[config.mk]
export PLATFORM = asap7
export DESIGN_NAME = wlan_interleaver_flat
export DESIGN_NICKNAME = d
export VERILOG_FILES = /design/src/rtl/wlan_interleaver_if.sv /design/src/rtl/wlan_interleaver.sv /design/src/flat_wrapper.sv
export SDC_FILE = /design/constraint.sdc
export NUM_CORES = 1
export LEC_CHECK = 0
export BUFFER_PORTS_ARGS = -buffer_cell BUFx2_ASAP7_75t_R
export CAP_MARGIN = 20
export CORE_UTILIZATION = 45
export CORNER = BC
export CTS_CLUSTER_SIZE = 12
export DETAILED_ROUTE_END_ITERATION = 6
export GPL_ROUTABILITY_DRIVEN = 0
export PLACE_DENSITY_LB_ADDON = 0.1
export SLEW_MARGIN = 20
export SYNTH_ARGS = -nofsm -noshare
export SYNTH_HDL_FRONTEND = slang
export SYNTH_SLANG_ARGS = --single-unit
[constraint.sdc]
# times in ps, capacitances in fF
create_clock -name clk -period 320 [get_ports clk]
set_input_delay 16 -clock clk [delete_from_list [all_inputs] [get_ports clk]]
set_output_delay 16 -clock clk [all_outputs]
set_load 2 [all_outputs]
[src/rtl/wlan_interleaver_if.sv]
// Serial coded-bit stream into the interleaver and symbol-framed bit stream out to the mapper.
interface wlan_interleaver_if;
  logic mode;
  logic in_bit;
  logic in_valid;
  logic in_ready;
  logic out_bit;
  logic out_valid;
  logic out_ready;
  logic out_sof;
  logic out_eof;

  modport master (
    output mode, in_bit, in_valid, out_ready,
    input  in_ready, out_bit, out_valid, out_sof, out_eof
  );

  modport slave (
    input  mode, in_bit, in_valid, out_ready,
    output in_ready, out_bit, out_valid, out_sof, out_eof
  );
endinterface

[src/rtl/wlan_interleaver.sv]
// 802.11a BPSK/QPSK transmit interleaver: permuted writes into a ping-pong bit buffer,
// in-order symbol readout. Each bank remembers its own symbol length (48 or 96).
module wlan_interleaver #(
  parameter int NCBPS_MAX = 96,
  parameter int K_W       = 7
) (
  input logic             clk,
  input logic             reset,
  wlan_interleaver_if.slave bus
);

  // Row/column permutation with 16 columns: p = (len/16)*(k mod 16) + k/16.
  function automatic logic [K_W-1:0] perm_idx(input logic [K_W-1:0] k, input logic len96);
    logic [K_W-1:0] row;
    logic [K_W-1:0] col;
    row = k & K_W'(15);
    col = k >> 3'd4;
    if (len96) begin
      perm_idx = row * K_W'(6) + col;
    end else begin
      perm_idx = row * K_W'(3) + col;
    end
  endfunction

  function automatic logic [K_W-1:0] last_idx(input logic len96);
    if (len96) begin
      last_idx = K_W'(95);
    end else begin
      last_idx = K_W'(47);
    end
  endfunction

  logic [NCBPS_MAX-1:0] bank_r [2];
  logic [1:0]           full_r;
  logic [1:0]           len96_r;
  logic                 wb_r;
  logic                 rb_r;
  logic [K_W-1:0]       k_r;
  logic [K_W-1:0]       j_r;

  logic                 wr_fire_s;
  logic                 wr_len96_s;
  logic                 wr_last_s;
  logic [K_W-1:0]       wr_pos_s;
  logic                 rd_fire_s;
  logic                 rd_last_s;

  // Handshake qualification; mode only matters on the first bit of a symbol.
  always_comb begin
    wr_fire_s = bus.in_valid & ~full_r[wb_r];
    if (k_r == '0) begin
      wr_len96_s = bus.mode;
    end else begin
      wr_len96_s = len96_r[wb_r];
    end
    wr_pos_s  = perm_idx(k_r, wr_len96_s);
    wr_last_s = (k_r == last_idx(wr_len96_s));
    rd_fire_s = full_r[rb_r] & bus.out_ready;
    rd_last_s = (j_r == last_idx(len96_r[rb_r]));
  end

  // Bank storage plus write/read pointers; both sides may complete a bank on the same edge.
  always_ff @(posedge clk or negedge reset) begin
    if (!reset) begin
      bank_r[0] <= '0;
      bank_r[1] <= '0;
      full_r    <= 2'b00;
      len96_r   <= 2'b00;
      wb_r      <= 1'b0;
      rb_r      <= 1'b0;
      k_r       <= '0;
      j_r       <= '0;
    end else begin
      if (wr_fire_s) begin
        bank_r[wb_r][wr_pos_s] <= bus.in_bit;
        if (k_r == '0) begin
          len96_r[wb_r] <= bus.mode;
        end
        if (wr_last_s) begin
          full_r[wb_r] <= 1'b1;
          k_r          <= '0;
          wb_r         <= ~wb_r;
        end else begin
          k_r <= k_r + K_W'(1);
        end
      end
      if (rd_fire_s) begin
        if (rd_last_s) begin
          full_r[rb_r] <= 1'b0;
          j_r          <= '0;
          rb_r         <= ~rb_r;
        end else begin
          j_r <= j_r + K_W'(1);
        end
      end
    end
  end

  // Output mux from registered state; everything reads as zero while no symbol is pending.
  always_comb begin
    bus.in_ready  = ~full_r[wb_r];
    bus.out_valid = full_r[rb_r];
    if (full_r[rb_r]) begin
      bus.out_bit = bank_r[rb_r][j_r];
      bus.out_sof = (j_r == '0);
      bus.out_eof = rd_last_s;
    end else begin
      bus.out_bit = 1'b0;
      bus.out_sof = 1'b0;
      bus.out_eof = 1'b0;
    end
  end

endmodule

[src/flat_wrapper.sv]
// flat-port wrapper written by rule: the top's interface ports become plain ports
module wlan_interleaver_flat 
#(
  parameter int NCBPS_MAX = 96,
  parameter int K_W       = 7
)
  (clk, reset, bus_mode, bus_in_bit, bus_in_valid, bus_out_ready, bus_in_ready, bus_out_bit, bus_out_valid, bus_out_sof, bus_out_eof);
  wlan_interleaver_if bus_i ();
  input logic clk;
  input logic reset;
  input wire logic [$bits(bus_i.mode)-1:0] bus_mode;
  input wire logic [$bits(bus_i.in_bit)-1:0] bus_in_bit;
  input wire logic [$bits(bus_i.in_valid)-1:0] bus_in_valid;
  input wire logic [$bits(bus_i.out_ready)-1:0] bus_out_ready;
  output wire logic [$bits(bus_i.in_ready)-1:0] bus_in_ready;
  output wire logic [$bits(bus_i.out_bit)-1:0] bus_out_bit;
  output wire logic [$bits(bus_i.out_valid)-1:0] bus_out_valid;
  output wire logic [$bits(bus_i.out_sof)-1:0] bus_out_sof;
  output wire logic [$bits(bus_i.out_eof)-1:0] bus_out_eof;
  assign bus_i.mode = bus_mode;
  assign bus_i.in_bit = bus_in_bit;
  assign bus_i.in_valid = bus_in_valid;
  assign bus_i.out_ready = bus_out_ready;
  assign bus_in_ready = bus_i.in_ready;
  assign bus_out_bit = bus_i.out_bit;
  assign bus_out_valid = bus_i.out_valid;
  assign bus_out_sof = bus_i.out_sof;
  assign bus_out_eof = bus_i.out_eof;
  wlan_interleaver #(.NCBPS_MAX(NCBPS_MAX), .K_W(K_W)) u_core (.clk(clk), .reset(reset), .bus(bus_i));
endmodule
==> results of run 1 <==
## cell families after synthesis
group	after synthesis	share of synthesized area (%)
adders and majority gates	3	0.2922
buffers and inverters	418	12.06
xor gates and xnor gates	17	1.315
AOI/OAI and AO/OA	383	18.92
and+or+nand+nor	622	29.03
DFF	212	38.35
other	1	0.02087
## worst register-to-register path, stage by stage (launching register included)
cell         delay [ps]
DFFASRHQNx1          44
BUFx3                19
OR2x2                19
FAx1                 22
INVx1                14
OA211x2              28
OA33x2               28
BUFx6f               14
OAI21x1              12
AOI22x1              16
BUFx6f               23
BUFx6f               18
BUFx12f              13
BUFx12f              20
BUFx6f               15
OR3x1                18
AO21x1               15
## cell type report
class / count / area [sq um] / share of cell area (%)
Timing Repair Buffer: 266 / 38.58 / 14.57
Tie cell: 212 / 9.273 / 3.501
Inverter: 217 / 9.579 / 3.617
Multi-Input combinational cell: 1025 / 115.9 / 43.77
Clock buffer: 21 / 6.299 / 2.378
Sequential cell: 212 / 80.37 / 30.35
Tap cell: 158 / 4.607 / 1.740
Clock inverter: 2 / 0.2187 / 0.08258
## synthesized netlist by cell type (4+ instances only)
library cell	n
XNOR2x2	12
AO21x1	148
AND5x1	65
OR4x1	142
OAI21x1	9
OR3x1	96
AO21x2	17
AND4x1	132
BUFx3	20
NOR2x1	26
AND3x1	30
OA211x2	90
AO221x1	7
OA21x2	92
AND2x2	17
OR2x2	5
BUFx6f	9
NAND2x1	100
DFFASRHQNx1	212
INVx1	216
BUFx4f	4
AOI21x1	7
BUFx2	168
## stage by stage
step | setup TNS, ps | hold slack [ps] | utilization (%) | setup slack, ps
floorplan | -2961 | -0.9035 | - | -22.76
finish | -2328 | 5.240 | 57.63 | -47.47
global placement | -2144 | 39.71 | 49.61 | -21.19
global route | -4223 | 2.148 | 57.63 | -45.41
detailed placement | -2314 | 39.74 | 49.61 | -21.80
CTS | -1042 | 1.860 | 56.37 | -29.37
## worst paths after layout
check                             startpoint                 end  slack, ps  cells past startpoint
hold / removal                         reset  u_core.bank_r[115]          5                      5
hold reg to reg            u_core.bank_r[63]   u_core.bank_r[63]         47                      2
setup reg to reg               u_core.k_r[0]   u_core.bank_r[92]        -24                     16
max in group asynchronous              reset       u_core.k_r[5]        227                      7
setup / recovery                 u_core.rb_r         bus_out_bit        -47                     10
min in group clk               bus_out_ready       u_core.j_r[6]          7                      5
## routing by layer
metal	up-vias	global-route usage [%]	wire, um
M1	6318	-	-
M2	10278	32.54	2367
M3	1388	26.69	3126
M4	68	3.265	770
M5	0	1.610	102
M6	0	0	0
M7	-	0	0
## what timing repair did
action,4_1_cts,5_1_grt
gates resized for setup,218,61
hold buffers,11,1
gates cloned,32,16
setup buffers,32,16
pin swaps,91,90
hold endpoints to repair,75,2
setup endpoints to repair,191,191
## power groups by stage
stage          Combinational [W]  Sequential, W  Clock (W)
2_1_floorplan            0.00345       0.000955          0
4_1_cts                  0.00567       0.000975   0.000976
3_3_place_gp             0.00432       0.000992          0
5_1_grt                  0.00641       0.000980    0.00101
6_report                 0.00628       0.000973   0.000969
3_5_place_dp             0.00432       0.000992          0
## sequential cells by signal, summed over array words and instances (netlist names)
name,cells
u_core.bank_r,192
u_core.full_r,2
u_core.j_r,7
u_core.k_r,7
u_core.len96_r,2
u_core.rb_r,1
u_core.wb_r,1
==> results by group, run 1 <==
Outcome
  – Status: complete, but fails checks
  – Failing checks: setup timing

Layout
  – Area Growth Syn to Fin: 26.38%
  – Fraction of layout cells with a size suffix above 1: 31.66%
  – Final Instance Area: 264.8 sq um
  – Commonest non-fill, non-tap cells in the layout: INVx1 (213), DFFASRHQNx1 (212), TIEHIx1 (212)
  – ANT cells: 0
  – Fin nets: 1964
  – Fill cells: 2407
  – Most common cell after layout, fill and taps aside: INVx1
  – Layout Cells excl Fill: 2113

Power and ir drop
  – Tot Pwr: 0.008223 W
  – Leakage: 157.0 nW
  – Int Pwr: 0.004347 W
  – Combinational fraction of design power: 76.4%
  – Worst vdd ir: 12.60 mV
  – Reg power frac: 11.8%
  – Clock power share: 11.8%
  – Switching part of the total power: 47.14%
  – Power per standard cell area: 31050 mW/mm^2
  – Sw Pwr: 0.003876 W

STA
  – Fmax: 2.721 GHz
  – Final Hold Viols: 0
  – Worst-Margin Slew: 175.6 ps
  – Final worst clock skew: 6.530 ps
  – Final Max Slew Viols: 0
  – Final Cycle Share: 114.8%
  – Final setup violation count: 189
  – Slew margin rel.: 45.12%
  – RSZ-0062 raised after global routing: yes
  – Crit path time final: 367.5 ps
  – Final worst slack: -47.47 ps

CTS
  – CTS tree: built
  – Clock tree sinks: 212
  – CTS H-tree lvls: 1
  – CTS buffer count: 21
  – Worst-path clk slew: 11 ps
  – Root Buffer: BUFx8
  – Max Buffers Root-to-Sink: 3
  – Clock latency on the worst-skew pair: 69 ps

Die
  – Core area: 459.6 sq um
  – Die width: 23.58 um
  – Row Count: 79
  – Io pins: 11
  – Die height: 23.58 um
  – Initial Util: 45.60%
  – Die ar.: 556.0 sq um

Yosys
  – Cells after synthesis: 1656
  – Average size of a mapped cell: 0.1265 sq um
  – Synth Warn #: 1
  – Area fraction of the dominant cell type after synthesis: 38.35%
  – Synth Flop Type: DFFASRHQNx1
  – Synthesized cell area: 209.6 sq um
  – Register area share after synthesis: 38.35%
  – Synth area leader: DFFASRHQNx1
  – FF+latch count, synth: 212
  – Yosys cell types: 42
  – Dominant cells by area after synthesis: DFFASRHQNx1 (38%), OR4x1 (6.9%), AND4x1 (6.4%), AO21x1 (6.2%), BUFx2 (5.8%)
  – Post-synth ARST share: 100.0%

Placed design
  – Post-Place Cells: 1990
  – Area after DPL: 228.0 sq um
  – IO buf count: 10
  – DP HPWL: 3758 um

Worst setup path
  – Critical path data required time: 304 ps
  – Most used cell along the critical path: BUFx3
  – Data arrival time of the worst path: 351 ps
  – CP cell instances: BUFx3 > BUFx24 > NOR2x1 > AO21x1 > AO221x1 > OA221x2 > OR4x1 > AND5x1 > AO31x2 > BUFx3
  – CP Class: reg2out
  – CP max stage delay: 42 ps
  – Startpoint types: register
  – CP top delay family: compound AO/OA/AOI/OAI gates
  – Kind of end point of the critical path: primary output
  – Critical path's slowest cell: DFFASRHQNx1
  – Crit path max fanout: 43
  – Worst Path Buf+Inv: 3

Hold path
  – Min-Delay Path Class: in2async

Routing
  – Total Wirelength: 6366 um
  – Drt drc: 0
  – DRT antenna net count: 0
  – DR pass1 iterations: 4
  – Iteration-0 DRC Markers: 506
  – DR WL/cell: 3.013 um
  – Via count: 18052
  – Via density: 8.543

Global route
  – Vias in the first global route: 15158
  – Global-route usage over all layers: 13.12%
  – First-pass GRT wire length: 9186 um
  – Largest net degree at the start of global routing: 65
  – Grt total ovfl: 0

Flow run
  – Max cap viols: 0
Power figures use the tool's default switching activity.
==> inputs of run 2 (changes only) <==
==> constraint.sdc (replaced) <==
# times in ps, capacitances in fF
create_clock -name clk -period 320 [get_ports clk]
set_input_delay 16 -clock clk [delete_from_list [all_inputs] [get_ports clk]]
set_output_delay 16 -clock clk [all_outputs]
set_load 0.5 [all_outputs]
==> results by group, run 2 (synthesis results as in run 1) <==
Worst setup path
  – Critical path data required time: 304 ps (about the same)
  – Data arrival time of the worst path: 330 ps (-21 ps)
  – Path depth of the worst reg2reg path: 14 (-2)
  – CP Capture Point: bus_out_bit
  – Worst Setup SP: u_core.rb_r
  – Startpoint types: register
  – Kind of end point of the critical path: primary output
  – CP Class: reg2out
  – R2R Setup Slk: -21 ps (+2 ps)
  – FF-to-FF Start: u_core.k_r[0]
  – Crit path max fanout: 22 (-49%)
  – Worst flop-to-flop path endpoint: u_core.bank_r[50]

CTS
  – Worst-path clk slew: 9 ps (about the same)
  – CTS buffer count: 21 (unchanged)
  – CTS H-tree lvls: 1 (unchanged)
  – Clock latency on the worst-skew pair: 70 ps (about the same)
  – Max Buffers Root-to-Sink: 3 (unchanged)
  – CTS tree: built
  – Root Buffer: BUFx8
  – Clock tree sinks: 212 (unchanged)

Global route
  – Grt total ovfl: 0 (unchanged)
  – GRT M2 Usage: 34.44% (+1.9 points)
  – Global-route usage over all layers: 14.03% (+0.91 points)
  – Global routing usage on M3: 28.85% (+2.2 points)
  – Largest net degree at the start of global routing: 72 (+11%)
  – Layer with the highest usage: M2
  – Vias in the first global route: 15637 (+3.2%)
  – M4 GRT Util: 3.480% (+0.21 points)
  – First-pass GRT wire length: 9753 um (+6.2%)

Outcome
  – Failing checks: setup timing
  – Status: complete, but fails checks

Placed design
  – DP HPWL: 3705 um (-1.4%)
  – Area after DPL: 226.1 sq um (-0.84%)
  – Pre-CTS setup slack: -24.53 ps (-2.729 ps)
  – IO buf count: 10 (unchanged)

Die
  – Die width: 23.58 um (unchanged)
  – Io pins: 11 (unchanged)
  – Core area: 459.6 sq um (unchanged)
  – Die height: 23.58 um (unchanged)
  – Die ar.: 556.0 sq um (unchanged)
  – Row Count: 79 (unchanged)
  – Initial Util: 45.60% (unchanged)

Layout
  – Final Instance Area: 264.8 sq um (about the same)
  – Commonest non-fill, non-tap cells in the layout: INVx1 (214), DFFASRHQNx1 (212), TIEHIx1 (212)
  – Fin nets: 1982 (+0.92%)
  – Max FFs per register: 192 (unchanged)
  – Most common cell after layout, fill and taps aside: INVx1
  – Largest regs: u_core.bank_r: 192 flops, u_core.j_r: 7 flops, u_core.k_r: 7 flops
  – Biggest register: u_core.bank_r
  – Fraction of layout cells with a size suffix above 1: 32.39% (+0.72 points)
  – ANT cells: 0 (unchanged)
  – Area Growth Syn to Fin: 26.35% (about the same)

STA
  – RSZ-0062 raised after global routing: yes
  – Final setup violation count: 190 (+0.53%)
  – Worst-Margin Slew: 250.9 ps (+75.27 ps)
  – Slew margin rel.: 21.60% (-24 points)
  – Crit path time final: 346.3 ps (-21.22 ps)
  – Fmax: 2.888 GHz (+6.1%)
  – TNS Setup: -2097 ps (+231.2 ps)
  – Final Cycle Share: 108.2% (-6.6 points)
  – Final Max Slew Viols: 0 (unchanged)
  – Final Hold Slack: 3.902 ps (-1.338 ps)
  – Final Hold Viols: 0 (unchanged)
  – Final worst slack: -26.26 ps (+21.22 ps)
  – Final worst clock skew: 7.661 ps (+1.130 ps)

Power and ir drop
  – Leakage: 156.2 nW (-0.49%)
  – Power per standard cell area: 30580 mW/mm^2 (-1.5%)
  – Worst vdd ir: 10.84 mV (-14%)

Routing
  – Iteration-0 DRC Markers: 468 (-7.5%)
  – Total Wirelength: 6685 um (+5.0%)
  – Drt drc: 0 (unchanged)
  – DR WL/cell: 3.137 um (+4.1%)
  – Via count: 18541 (+2.7%)
  – Via density: 8.701 (+1.8%)
  – DRT antenna net count: 0 (unchanged)
  – DR pass1 iterations: 4 (unchanged)

Hold path
  – Min-Delay Path Class: in2async

Flow run
  – Max cap viols: 0 (unchanged)
==> run 2: cell count changes in the layout (fill, tap and decap cells not counted), sizes merged <==
| cell | before | now |
|---|---|---|
| BUF | 287 | 301 |
| AO22 | 1 | 5 |
==> run 2: worst max-delay path, cell delays in order (launching register included) <==
cell,delay (ps)
DFFASRHQNx1,47
BUFx6f,21
BUFx12f,18
NAND2x1,8
OA211x2,29
OR5x1,40
AO33x2,34
OR3x1,21
AO31x2,17
BUFx3,12
==> run 2: per-layer routing <==
layer | vias to the layer above | wire length (um)
M1 | 6366 | -
M2 | 10483 | 2427
M3 | 1598 | 3297
M4 | 94 | 873
M5 | 0 | 86
M6 | 0 | 0
M7 | - | 0
==> run 2: layout make-up <==
type	count	area (sq um)
clock inverter	2	0.2187
fill	2408	194.8
inverter	217	9.535
timing repair buffer	280	37.66
multi-input combinational	1029	116.8
tap	158	4.607
sequential	212	80.37
tie	212	9.273
clock buffer	21	6.299
==> run 2: report_power, final <==
group	switching (W)	internal [W]	leakage [nW]	total, W
clock network	0.000408	0.000561	6.51	0.000969
registers	0.000126	0.000854	21.5	0.000980
logic	0.00339	0.00275	128	0.00615
total	0.00393	0.00417	156	0.00810
==> run 2: how the worst min path moves through the flow <==
stage                  start            endpoint  cells past startpoint
4_1_cts        bus_out_ready       u_core.j_r[4]                      5
6_report               reset  u_core.bank_r[115]                      5
3_5_place_dp           reset   u_core.bank_r[11]                      1
2_1_floorplan          reset    u_core.bank_r[0]                      0
3_3_place_gp           reset   u_core.bank_r[11]                      1
5_1_grt        bus_out_ready       u_core.j_r[4]                      5
==> run 2: metrics by stage <==
step / util [%] / instances / power [W]
2_1_floorplan: - / 1867 / 0.004396
3_3_place_gp: 49.20 / 1976 / 0.005151
3_5_place_dp: 49.20 / 1976 / 0.005155
4_1_cts: 56.78 / 2123 / 0.007866
5_1_grt: 57.61 / 2131 / 0.008254
6_report: 57.61 / 2131 / 0.008097
==> run 2: repair_timing <==
item,CTS,global route
cloned,59,3
pin swaps,171,82
endpoints found under the hold margin,52,0
endpoints found under the setup margin,191,191
gates resized for setup,243,46
hold buffers,11,0
setup buffers,58,16
==> inputs of run 3 (changes only) <==
--- a/config.mk
+++ b/config.mk
@@ -12,7 +12,7 @@
 export CTS_CLUSTER_SIZE = 12
 export DETAILED_ROUTE_END_ITERATION = 6
 export GPL_ROUTABILITY_DRIVEN = 0
-export PLACE_DENSITY_LB_ADDON = 0.1
+export PLACE_DENSITY = 0.71
 export SLEW_MARGIN = 20
 export SYNTH_ARGS = -nofsm -noshare
 export SYNTH_HDL_FRONTEND = slang
==> results by group, run 3 (synthesis results as in run 1) <==
STA
  – Final Max Slew Viols: 0 (unchanged)
  – Fmax: 2.752 GHz (-4.7%)
  – Slew margin rel.: 33.52% (+12 points)
  – Final worst slack: -43.31 ps (-17.06 ps)
  – Crit path time final: 363.3 ps (+17.06 ps)
  – Final setup violation count: 187 (-1.6%)
  – Final Cycle Share: 113.5% (+5.3 points)
  – Final worst clock skew: 7.532 ps (-0.1282 ps)
  – Final Hold Viols: 0 (unchanged)
  – RSZ-0062 raised after global routing: yes
  – Worst-Margin Slew: 212.7 ps (-38.16 ps)

Worst setup path
  – Kind of end point of the critical path: primary output
  – Crit path max fanout: 45 (+100%)
  – Data arrival time of the worst path: 347 ps (+17 ps)
  – R2R Setup Slk: -21 ps (about the same)
  – FF-to-FF Start: u_core.k_r[0]
  – CP cell instances: BUFx24 > NAND2x1 > OA211x2 > OA21x2 > OR4x1 > AO33x2 > OR3x1 > AO31x2 > BUFx2
  – Startpoint types: register
  – Critical path's slowest cell: DFFASRHQNx1
  – CP top delay family: compound AO/OA/AOI/OAI gates
  – Path depth of the worst reg2reg path: 12 (-2)
  – Worst flop-to-flop path endpoint: u_core.bank_r[43]
  – CP Class: reg2out
  – CP max stage delay: 57 ps (+9 ps)
  – Worst Path Buf+Inv: 2 (-1)
  – Critical path data required time: 304 ps (about the same)

Hold path
  – Critical hold path startpoint: bus_in_bit
  – WHS Endpoint: u_core.bank_r[96]
  – Min-Delay Path Class: in2reg
  – Hold path depth: 3

Layout
  – Biggest register: u_core.bank_r
  – Max FFs per register: 192 (unchanged)
  – Largest regs: u_core.bank_r: 192 flops, u_core.j_r: 7 flops, u_core.k_r: 7 flops
  – Most common cell after layout, fill and taps aside: INVx1
  – Fill cells: 2186 (-9.2%)
  – Area Growth Syn to Fin: 21.85%
  – Sequential cell area: 80.37 sq um (unchanged)
  – Fraction of layout cells with a size suffix above 1: 30.02% (-2.4 points)
  – Footprint of the multi-input gates: 115.8 sq um (-0.91%)
  – ANT cells: 0 (unchanged)
  – Fin nets: 1918 (-3.2%)
  – Commonest non-fill, non-tap cells in the layout: INVx1 (215), DFFASRHQNx1 (212), TIEHIx1 (212)

CTS
  – CTS buffer count: 21 (unchanged)
  – Clock latency on the worst-skew pair: 69 ps (about the same)
  – CTS H-tree lvls: 1 (unchanged)
  – Root Buffer: BUFx8
  – Clock tree sinks: 212 (unchanged)
  – Max Buffers Root-to-Sink: 3 (unchanged)
  – CTS tree: built
  – Worst-path clk slew: 10 ps (about the same)

Routing
  – WL M3: 2968 um (-10%)
  – WL M4: 1044 um (+20%)
  – DR pass1 iterations: 7 (+3)
  – Iteration-0 DRC Markers: 589 (+26%)
  – Drt drc: 0 (unchanged)
  – DR WL/cell: 2.927 um (-6.7%)
  – Via density: 8.831 (+1.5%)
  – Via count: 18253 (-1.6%)
  – DRT antenna net count: 0 (unchanged)
  – Total Wirelength: 6051 um (-9.5%)
  – M2 wire length: 1916 um (-21%)

Power and ir drop
  – Int Pwr: 0.003642 W (-13%)
  – Leakage: 147.1 nW (-5.8%)
  – Combinational fraction of design power: 73.4% (-2.5 points)
  – Sw Pwr: 0.003668 W (-6.6%)
  – Worst vdd ir: 10.53 mV (-2.9%)
  – Switching part of the total power: 50.18% (+1.7 points)
  – Clock power share: 13.2% (+1.2 points)
  – Power per standard cell area: 28630 mW/mm^2 (-6.4%)
  – Tot Pwr: 0.007310 W (-9.7%)
  – Reg power frac: 13.3% (+1.2 points)

Die
  – Die ar.: 556.0 sq um (unchanged)
  – Row Count: 79 (unchanged)
  – Die width: 23.58 um (unchanged)
  – Initial Util: 45.60% (unchanged)
  – Io pins: 11 (unchanged)
  – Core area: 459.6 sq um (unchanged)
  – Die height: 23.58 um (unchanged)

Outcome
  – Status: complete, but fails checks
  – Failing checks: setup timing

Flow run
  – Max cap viols: 0 (unchanged)

Placed design
  – Pre-CTS setup slack: -30.11 ps (-5.588 ps)
  – IO buf count: 10 (unchanged)
  – DP HPWL: 3585 um (-3.2%)

Global route
  – Global routing usage on M3: 25.85% (-3.0 points)
  – GRT M2 Usage: 30.29% (-4.2 points)
  – First-pass GRT wire length: 9078 um (-6.9%)
  – Largest net degree at the start of global routing: 60 (-17%)
  – Layer with the highest usage: M2
  – Grt total ovfl: 0 (unchanged)
  – Global-route usage over all layers: 12.73% (-1.3 points)
  – Vias in the first global route: 15775 (+0.88%)
  – M4 GRT Util: 4.139% (+0.66 points)
run 3: worst max path at each step:
stage | start | endpoint | slack, ps | cells after the start
after global placement | u_core.k_r[0] | u_core.bank_r[131] | -26 | 10
final | u_core.rb_r | bus_out_bit | -43 | 9
after detailed placement | u_core.k_r[0] | u_core.bank_r[139] | -30 | 10
after CTS | u_core.rb_r | bus_out_bit | -33 | 10
after floorplan | u_core.k_r[0] | u_core.bank_r[49] | -23 | 11
after global routing | u_core.j_r[0] | bus_out_bit | -42 | 9
run 3: layout make-up:
class / instances / share of cell area (%)
Sequential cell: 212 / 31.47
Tie cell: 212 / 3.632
Multi-Input combinational cell: 1026 / 45.33
Clock inverter: 2 / 0.08565
Inverter: 217 / 3.734
Timing Repair Buffer: 219 / 11.47
Tap cell: 158 / 1.804
Clock buffer: 21 / 2.467
run 3: metrics by stage:
step | TNS (ps) | util [%] | hold WS [ps] | cells | area, sq um
floorplan | -2961 | - | -0.9035 | 1867 | 220.6
global placement | -3093 | 48.99 | 39.76 | 1965 | 225.1
detailed placement | -3873 | 48.99 | 39.73 | 1965 | 225.1
CTS | -979.0 | 55.16 | 2.646 | 2059 | 253.5
global route | -3521 | 55.56 | 2.869 | 2067 | 255.3
finish | -2069 | 55.56 | 4.571 | 2067 | 255.3
run 3: tightest hold or removal path: cells and delay by family:
family                 cells  cell delay, ps
AOI/OAI and AO/OA          1              28
buffers and inverters      2              35
run 3: power by group through the flow:
stage / registers (W) / clock network [W] / logic (W)
6_report: 0.000975 / 0.000966 / 0.00537
5_1_grt: 0.000982 / 0.00100 / 0.00547
4_1_cts: 0.000973 / 0.000966 / 0.00512
3_5_place_dp: 0.000985 / 0 / 0.00412
3_3_place_gp: 0.000982 / 0 / 0.00410
2_1_floorplan: 0.000955 / 0 / 0.00344
run 3: repair_timing:
action,4_1_cts,5_1_grt
gates cloned,34,4
setup endpoints to repair,191,191
pin swaps,97,45
endpoints found under the hold margin,77,0
hold buffers,14,0
gates resized for setup,193,24
setup buffers,23,4
run 3: per-layer routing:
| metal | share of wire (%) | vias to the layer above |
|---|---|---|
| M6 | 0 | 0 |
| M7 | 0 | - |
| M5 | 2.0 | 0 |
| M2 | 32 | 10024 |
| M4 | 17 | 131 |
| M3 | 49 | 1868 |
| M1 | - | 6230 |
